--- src/rtl/pdua_mem_pkg.sv ---
// ============================================================================
// Module      : pdua_mem_pkg
// Description : Shared types and constants for the memory bus sequencer.
// Revision    : 1.0 - initial release
// ============================================================================
`default_nettype none

package pdua_mem_pkg;

  localparam int WAIT_W = 4;
  localparam int TMO_W  = 8;

  localparam logic [1:0] ST_IDLE   = 2'd0;
  localparam logic [1:0] ST_SETUP  = 2'd1;
  localparam logic [1:0] ST_STROBE = 2'd2;
  localparam logic [1:0] ST_DONE   = 2'd3;

  localparam logic OP_RD = 1'b0;
  localparam logic OP_WR = 1'b1;

endpackage

`default_nettype wire

--- src/rtl/mem_wait_cnt.sv ---
// ============================================================================
// Module      : mem_wait_cnt
// Description : Loadable down-counter with zero flag for memory wait states.
// Revision    : 1.0 - initial release
// ============================================================================
`default_nettype none

module mem_wait_cnt
  import pdua_mem_pkg::*;
#(
  parameter int CNT_W = WAIT_W
) (
  input  logic             clk,
  input  logic             rst,
  input  logic             load,
  input  logic [CNT_W-1:0] load_val,
  input  logic             dec,
  output logic             zero
);

  logic [CNT_W-1:0] cnt_q;
  logic [CNT_W-1:0] cnt_d;

  // Saturates at zero so a stray decrement never wraps into a long wait.
  always_comb begin
    cnt_d = cnt_q;
    if (load) begin
      cnt_d = load_val;
    end else if (dec && (cnt_q != '0)) begin
      cnt_d = cnt_q - 1'b1;
    end
  end

  always_ff @(posedge clk) begin
    if (rst) begin
      cnt_q <= '0;
    end else begin
      cnt_q <= cnt_d;
    end
  end

  assign zero = (cnt_q == '0);

endmodule

`default_nettype wire

--- src/rtl/mem_ctrl.sv ---
// ============================================================================
// Module      : mem_ctrl
// Description : Memory bus sequencer: setup / strobe / wait / ready / timeout.
// Revision    : 1.0 - initial release
// ============================================================================
`default_nettype none

module mem_ctrl
  import pdua_mem_pkg::*;
#(
  parameter int ADDR_WIDTH  = 4,
  parameter int DATA_WIDTH  = 8,
  parameter int WAIT_CYCLES = 1,
  parameter int TIMEOUT     = 15
) (
  input  logic                  clk,
  input  logic                  rst,
  input  logic [ADDR_WIDTH-1:0] addr,
  input  logic [DATA_WIDTH-1:0] wdata,
  input  logic                  rd_req,
  input  logic                  wr_req,
  output logic                  busy,
  output logic                  done,
  output logic                  err,
  output logic [DATA_WIDTH-1:0] rdata,
  output logic [ADDR_WIDTH-1:0] mem_addr,
  output logic [DATA_WIDTH-1:0] mem_wdata,
  output logic                  mem_re,
  output logic                  mem_we,
  input  logic [DATA_WIDTH-1:0] mem_rdata,
  input  logic                  mem_ready
);

  localparam logic [WAIT_W-1:0] WAIT_LOAD = WAIT_W'(WAIT_CYCLES);
  localparam logic [TMO_W-1:0]  TMO_LIMIT = TMO_W'(TIMEOUT);

  logic [1:0]            state_q, state_d;
  logic                  op_q, op_d;
  logic [ADDR_WIDTH-1:0] addr_q, addr_d;
  logic [DATA_WIDTH-1:0] wdata_q, wdata_d;
  logic [DATA_WIDTH-1:0] rdata_q, rdata_d;
  logic                  err_q, err_d;
  logic [TMO_W-1:0]      tmo_q, tmo_d;
  logic [TMO_W-1:0]      tmo_inc;
  logic                  wait_load;
  logic                  wait_dec;
  logic                  wait_zero;

  mem_wait_cnt #(
    .CNT_W (WAIT_W)
  ) u_wait_cnt (
    .clk      (clk),
    .rst      (rst),
    .load     (wait_load),
    .load_val (WAIT_LOAD),
    .dec      (wait_dec),
    .zero     (wait_zero)
  );

  assign tmo_inc = tmo_q + 1'b1;

  always_comb begin
    state_d   = state_q;
    op_d      = op_q;
    addr_d    = addr_q;
    wdata_d   = wdata_q;
    rdata_d   = rdata_q;
    err_d     = err_q;
    tmo_d     = tmo_q;
    wait_load = 1'b0;
    wait_dec  = 1'b0;
    case (state_q)
      ST_IDLE: begin
        if (rd_req || wr_req) begin
          op_d    = wr_req ? OP_WR : OP_RD;
          addr_d  = addr;
          wdata_d = wdata;
          state_d = ST_SETUP;
        end
      end
      ST_SETUP: begin
        wait_load = 1'b1;
        tmo_d     = '0;
        err_d     = 1'b0;
        state_d   = ST_STROBE;
      end
      ST_STROBE: begin
        // Ready only counts once the minimum wait states have elapsed.
        if (!wait_zero) begin
          wait_dec = 1'b1;
        end else if (mem_ready) begin
          state_d = ST_DONE;
          if (op_q == OP_RD) begin
            rdata_d = mem_rdata;
          end
        end else begin
          tmo_d = tmo_inc;
          if (tmo_inc == TMO_LIMIT) begin
            err_d   = 1'b1;
            state_d = ST_DONE;
          end
        end
      end
      ST_DONE: begin
        state_d = ST_IDLE;
      end
      default: begin
        state_d = ST_IDLE;
      end
    endcase
  end

  always_ff @(posedge clk) begin
    if (rst) begin
      state_q <= ST_IDLE;
      op_q    <= OP_RD;
      addr_q  <= '0;
      wdata_q <= '0;
      rdata_q <= '0;
      err_q   <= 1'b0;
      tmo_q   <= '0;
    end else begin
      state_q <= state_d;
      op_q    <= op_d;
      addr_q  <= addr_d;
      wdata_q <= wdata_d;
      rdata_q <= rdata_d;
      err_q   <= err_d;
      tmo_q   <= tmo_d;
    end
  end

  // Outputs decode registered state only, keeping the strobes glitch-free.
  assign busy      = (state_q == ST_SETUP) || (state_q == ST_STROBE);
  assign done      = (state_q == ST_DONE);
  assign err       = (state_q == ST_DONE) && err_q;
  assign mem_re    = (state_q == ST_STROBE) && (op_q == OP_RD);
  assign mem_we    = (state_q == ST_STROBE) && (op_q == OP_WR);
  assign mem_addr  = addr_q;
  assign mem_wdata = wdata_q;
  assign rdata     = rdata_q;

endmodule

`default_nettype wire

--- config.mk ---
export PLATFORM = asap7
export DESIGN_NAME = mem_ctrl
export DESIGN_NICKNAME = d
export VERILOG_FILES = /design/src/rtl/pdua_mem_pkg.sv /design/src/rtl/mem_wait_cnt.sv /design/src/rtl/mem_ctrl.sv
export SDC_FILE = /design/constraint.sdc
export NUM_CORES = 1
export LEC_CHECK = 0
export BUFFER_PORTS_ARGS = -buffer_cell BUFx3_ASAP7_75t_R
export CORE_MARGIN = 1
export CORE_UTILIZATION = 54
export CORNER = WC
export DETAILED_ROUTE_END_ITERATION = 10
export PLACE_DENSITY = 0.81
export SLEW_MARGIN = 15
export SYNTH_ARGS = -nofsm -noshare
export SYNTH_HDL_FRONTEND = slang
export SYNTH_SLANG_ARGS = --single-unit
--- constraint.sdc ---
# times in ps, capacitances in fF
create_clock -name clk -period 465 [get_ports clk]
set_clock_uncertainty 10 [all_clocks]
set_input_delay 23.25 -clock clk [delete_from_list [all_inputs] [get_ports clk]]
set_output_delay 23.25 -clock clk [all_outputs]
set_load 1 [all_outputs]
==> metrics, run 1 <==
Post-DP Area=30.0 sq um; Hold Path Class=in -> reg; post-layout util=72.9%; setup bufs post-CTS=0; WL M4=53 um; cell accounting for the most synthesized area=DFFHQNx1; critical path, cell by cell=AND4x2 -> AND4x2 -> NOR2x2 -> AO21x1 -> AO33x2; ys async rst share=0%; gpl congestion=0.535; Detailed Route Iter0 Violations=3; # IOs=50; Cell Count, Final, Fillers Out=341; Yosys reg bits=36; maximum VDD drop=1.63 mV; Clk Latency, worst-skew pair=80 ps; RSZ-0062 raised after global routing=no; crit path max fanout=12; Post-Syn Area=26.4 sq um; GRT Util Overall=8.35%; vias in the first global route=2052; CTS root buffer=BUFx2; CTS sink cnt=36; Initial Utilization=56.2%; top-count cell post-synth=DFFHQNx1; maxcap violations=0; top post-synthesis cells by count=36 x DFFHQNx1, 34 x INVx1, 25 x BUFx2, 24 x OA211x2, 23 x NAND2x1; status=finished, final reports clean; largest net degree at the start of global routing=25; fmax=2450 MHz; Die Ht=8.99 um; setup TNS=0 ps; Mapped Cells=214; Layout area overhead=29.8%; M2 Wirelength=177 um; Worst-Margin Slew=121 ps; TritonCTS clock tree=done; total CTS buffers=5; number of synthesis warnings=1; pwr dens=6920 mW/mm^2; # diodes=0; final hold violation count=0; ratio of cells with drive above 1 in the final layout=54.3%; CP max stage cell=DFFHQNx1; Setup violations, final=0; Max transition margin=62.3%; clock period minus worst slack=408 ps; vias=1988; Critical Path Start Type=flip-flop; Hold Path Depth=4; post-detail-place hpwl=323 um; gr ovfl total=0; nets@finish=315; Worst path most repeated cell=AND4x2; port bufs=49; Critical Path Max Stage Delay=103 ps; period utilization=87.7%; Lkg Pwr=0.470 uW; CP Capture Type=flip-flop; core area=47.0 sq um; WL M3=237 um; post-route cell area=34.3 sq um; Seq/Total Area, Yosys=39.8%; H-tree depth=2; DRC Markers=0; Setup CP Type=reg -> reg; clock buffer depth=2; synth top area cells=DFFHQNx1 40%, OA211x2 11%, NAND2x1 7.6%, BUFx2 6.9%, INVx1 5.6%; footprint of the multi-input gates=11.6 sq um; post-synth top area share=39.8%; final WL=494 um; First-pass DRT Iterations=2; fill count=222; Reg clk slew, reported paths=57 ps; count of cell types in the netlist=30; Data arrival, critical path=476 ps; R2R cell count=5; Die X=8.99 um; vias per std cell=5.83; die area=80.9 sq um; Mapped Avg Cell Area=0.123 sq um; row count=25; ANT nets after route=0; FF+latch area=10.5 sq um; Top FF cell, synth=DFFHQNx1; Slew Limit Fails=0; WL/cell=1.45 um; CP Data Required Time=533 ps; post-synth net total=239; placed insts=288; first-pass GRT wire length=853 um
==> area by class of cell <==
type	instances	share of cell area, %
multi-input combinational	110	33.9
clock inverter	1	0.298
tap	50	4.25
sequential	36	30.6
timing repair buffer	102	23.8
clock buffer	7	2.55
inverter	35	4.55
==> power by group <==
group	leakage, uW	switching (uW)	total [uW]	internal [uW]
clock network	0.0173	25.8	54.1	28.3
logic	0.356	39.2	85.7	46.1
registers	0.0960	7.93	97.5	89.5
==> cells in the final DEF (no fill, tap or decap), drive strengths merged <==
cell / Yosys / final
AO32: 1 / 1
AO33: 1 / 1
INV: 35 / 36
AND3: 6 / 6
OA211: 24 / 24
NOR2: 9 / 9
OAI21: 4 / 4
NAND3: 1 / 1
OA21: 9 / 9
AOI21: 2 / 2
OR4: 1 / 1
AND4: 5 / 5
DFFHQN: 36 / 36
OR5: 2 / 2
OR2: 1 / 1
NAND2: 23 / 23
BUF: 33 / 109
AND2: 6 / 6
XNOR2: 2 / 2
XOR2: 1 / 1
AO21: 6 / 6
OR3: 6 / 6
==> path summary, 6_finish.rpt <==
path / startpoint / end / slack (ps)
max: u_wait_cnt.cnt_q[2] / tmo_q[4] / 57
min: rst / u_wait_cnt.cnt_q[0] / 5
max reg2reg: u_wait_cnt.cnt_q[2] / tmo_q[4] / 57
min reg2reg: err_q / err_q / 95
==> metrics by stage <==
| step | hold WS, ps | worst slack (ps) | total power (uW) |
|---|---|---|---|
| 6_report | 4.79 | 57.0 | 237 |
| 3_3_place_gp | 42.4 | 70.5 | 180 |
| 3_5_place_dp | 42.7 | 66.3 | 180 |
| 4_1_cts | 2.70 | 54.8 | 238 |
| 2_1_floorplan | 26.6 | 42.8 | 166 |
| 5_1_grt | 1.24 | 42.3 | 246 |
==> layer usage <==
layer / global-route usage (%) / share of wire [%]
M2: 16.4 / 36
M3: 16.3 / 48
M4: 4.30 / 11
M5: 3.90 / 5.1
M6: 0 / 0
M7: 0 / 0
==> kinds of logic after synthesis <==
| kind of cell | count (synthesis) | share of synthesized area (%) |
|---|---|---|
| XOR/XNOR | 3 | 1.93 |
| AND/OR/NAND/NOR | 60 | 22.4 |
| flip-flops | 36 | 39.8 |
| buffers and inverters | 68 | 16.2 |
| AO/OA/AOI/OAI | 47 | 19.7 |
==> critical path: cells and delay by family (launching register included) <==
kind	cells	cell delay, ps
AO/OA/AOI/OAI	2	106
AND/OR/NAND/NOR	3	186
flip-flops	1	103
==> timing repair <==
| item | 4_1_cts | 5_1_grt |
|---|---|---|
| hold buffers | 45 | 0 |
| gates resized for setup | 0 | 0 |
| hold endpoints to repair | 26 | 0 |
==> state kept, by name (all words and copies together) (netlist names) <==
signal and cells:
mem_addr 4, state_q 2, u_wait_cnt.cnt_q 4, rdata 8
op_q 1, tmo_q 8, err_q 1, mem_wdata 8
(Power assumes the default switching activity.)
==> inputs of run 2 (changes only) <==
CELL_PAD_IN_SITES_DETAIL_PLACEMENT = 1   (was default)
CELL_PAD_IN_SITES_GLOBAL_PLACEMENT = 1   (was default)
CORE_UTILIZATION = 41   (was 54)
PLACE_DENSITY = 0.8   (was 0.81)
==> metrics, run 2 (synthesis results as in run 1) <==
status=finished, final reports clean (unchanged); commonest non-fill, non-tap cell in the layout=BUFx2 (unchanged); switching pwr=72.7 uW (was 73.0 uW); Hold Path Class=in -> reg (unchanged); clock power share=18.7% (was 22.8%); WL M3=305 um (was 237 um); vias=1967 (was 1988); port bufs=49 (unchanged); core area=62.6 sq um (was 47.0 sq um); CTS sink cnt=36 (unchanged); post-route cell area=34.4 sq um (was 34.3 sq um); Die X=10.0 um (was 8.99 um); Worst-Margin Slew=120 ps (was 121 ps); row count=29 (was 25); Gate power share=38.3% (was 36.1%); Detailed Route Iter0 Violations=30 (was 3); Slew Limit Fails=0 (unchanged); Setup violations, final=0 (unchanged); DRC Markers=0 (unchanged); CP Data Required Time=533 ps (about the same); Post-DP Area=30.3 sq um (was 30.0 sq um); ratio of cells with drive above 1 in the final layout=54.5% (was 54.3%); GRT Util Overall=7.57% (was 8.35%); crit path max fanout=12 (unchanged); Critical Path Start Type=flip-flop (unchanged); Reg power frac=42.9% (was 41.1%); clock buffer depth=2 (unchanged); post-detail-place hpwl=360 um (was 323 um); Max transition margin=62.5% (was 62.3%); clock period minus worst slack=409 ps (was 408 ps); vias per std cell=5.62 (was 5.83); setup TNS=0 ps (unchanged); vias in the first global route=2015 (was 2052); TritonCTS clock tree=done (unchanged); maximum VDD drop=1.53 mV (was 1.63 mV); gr ovfl total=0 (unchanged); # IOs=50 (unchanged); switch share=32.0% (was 30.7%); M2 Wirelength=216 um (was 177 um); Initial Utilization=42.2% (was 56.2%); Resize count post-CTS=0 (unchanged); Clk Latency, worst-skew pair=80 ps (about the same); H-tree depth=2 (unchanged); ANT nets after route=0 (unchanged); # diodes=0 (unchanged); nets@finish=316 (was 315); largest net degree at the start of global routing=25 (unchanged); gpl congestion=0.571 (was 0.535); period utilization=87.9% (was 87.7%); worst hold slack=18.3 ps (was 4.79 ps); Lkg Pwr=0.465 uW (was 0.470 uW); First-pass DRT Iterations=4 (was 2); fmax=2450 MHz (about the same); Die Ht=10.0 um (was 8.99 um); fill count=456 (was 222); Setup CP Type=reg -> reg (unchanged); RSZ-0062 raised after global routing=no (unchanged); internal power=154 uW (was 164 uW); final hold violation count=0 (unchanged); pwr dens=6610 mW/mm^2 (was 6920 mW/mm^2); first-pass GRT wire length=947 um (was 853 um); total CTS buffers=5 (unchanged); maxcap violations=0 (unchanged); CTS root buffer=BUFx2 (unchanged); Data arrival, critical path=477 ps (was 476 ps); die area=101 sq um (was 80.9 sq um); Reg clk slew, reported paths=55 ps (was 57 ps); most frequent cells in the layout=59 x BUFx2, 49 x BUFx3, 36 x DFFHQNx1 (was 58 x BUFx2, 50 x BUFx3, 36 x DFFHQNx1); WL M4=44 um (was 53 um); final WL=586 um (was 494 um); WL/cell=1.67 um (was 1.45 um); CP Capture Type=flip-flop (unchanged); Layout area overhead=30.2% (was 29.8%)
run 2: metrics by stage:
stage	worst slack (ps)	utilization, %	cells	total power, uW
floorplan	42.8	-	214	166
global placement	67.3	48.4	296	181
detailed placement	62.8	48.4	296	182
CTS	58.0	54.9	350	227
global route	47.5	54.9	350	235
finish	56.1	54.9	350	227
run 2: metal layers:
| layer | up-vias | global-route usage [%] | part of all wire [%] |
|---|---|---|---|
| M1 | 830 | - | - |
| M2 | 1028 | 14.5 | 37 |
| M3 | 80 | 16.0 | 52 |
| M4 | 29 | 4.08 | 7.5 |
| M5 | 0 | 2.30 | 3.4 |
| M6 | 0 | 0 | 0 |
| M7 | - | 0 | 0 |
run 2: worst max-delay path: stages (launching register included):
cell	delay (ps)
DFFHQNx1	102
AND4x2	61
AND4x2	87
NOR2x2	41
AO21x1	43
AO33x2	64
run 2: cell type report:
| cell class | instances | area, sq um | area share (%) |
|---|---|---|---|
| multi-input combinational | 110 | 11.6 | 33.8 |
| sequential | 36 | 10.5 | 30.5 |
| clock inverter | 1 | 0.0729 | 0.212 |
| clock buffer | 7 | 0.642 | 1.87 |
| timing repair buffer | 103 | 8.30 | 24.1 |
| inverter | 35 | 1.56 | 4.54 |
| tap | 58 | 1.69 | 4.92 |
run 2: path summary, 6_finish.rpt:
| check | cells after the start | from | to | slack [ps] |
|---|---|---|---|---|
| hold reg to reg | 2 | err_q | err_q | 95 |
| setup reg to reg | 5 | u_wait_cnt.cnt_q[2] | tmo_q[4] | 56 |
| hold / removal | 3 | mem_ready | rdata[0] | 18 |
| setup / recovery | 5 | u_wait_cnt.cnt_q[2] | tmo_q[4] | 56 |
run 2: power by group through the flow:
stage	sequential, uW	clock (uW)	combinational [uW]
floorplan	99.3	0	67.2
global placement	101	0	80.6
detailed placement	101	0	81.1
CTS	97.4	42.8	86.9
global route	98.4	45.6	91.5
finish	97.5	42.6	87.1
run 2: repair_timing:
item / CTS / global route
hold buffers: 46 / 0
endpoints found under the hold margin: 25 / 0
setup buffers: 0 / 0
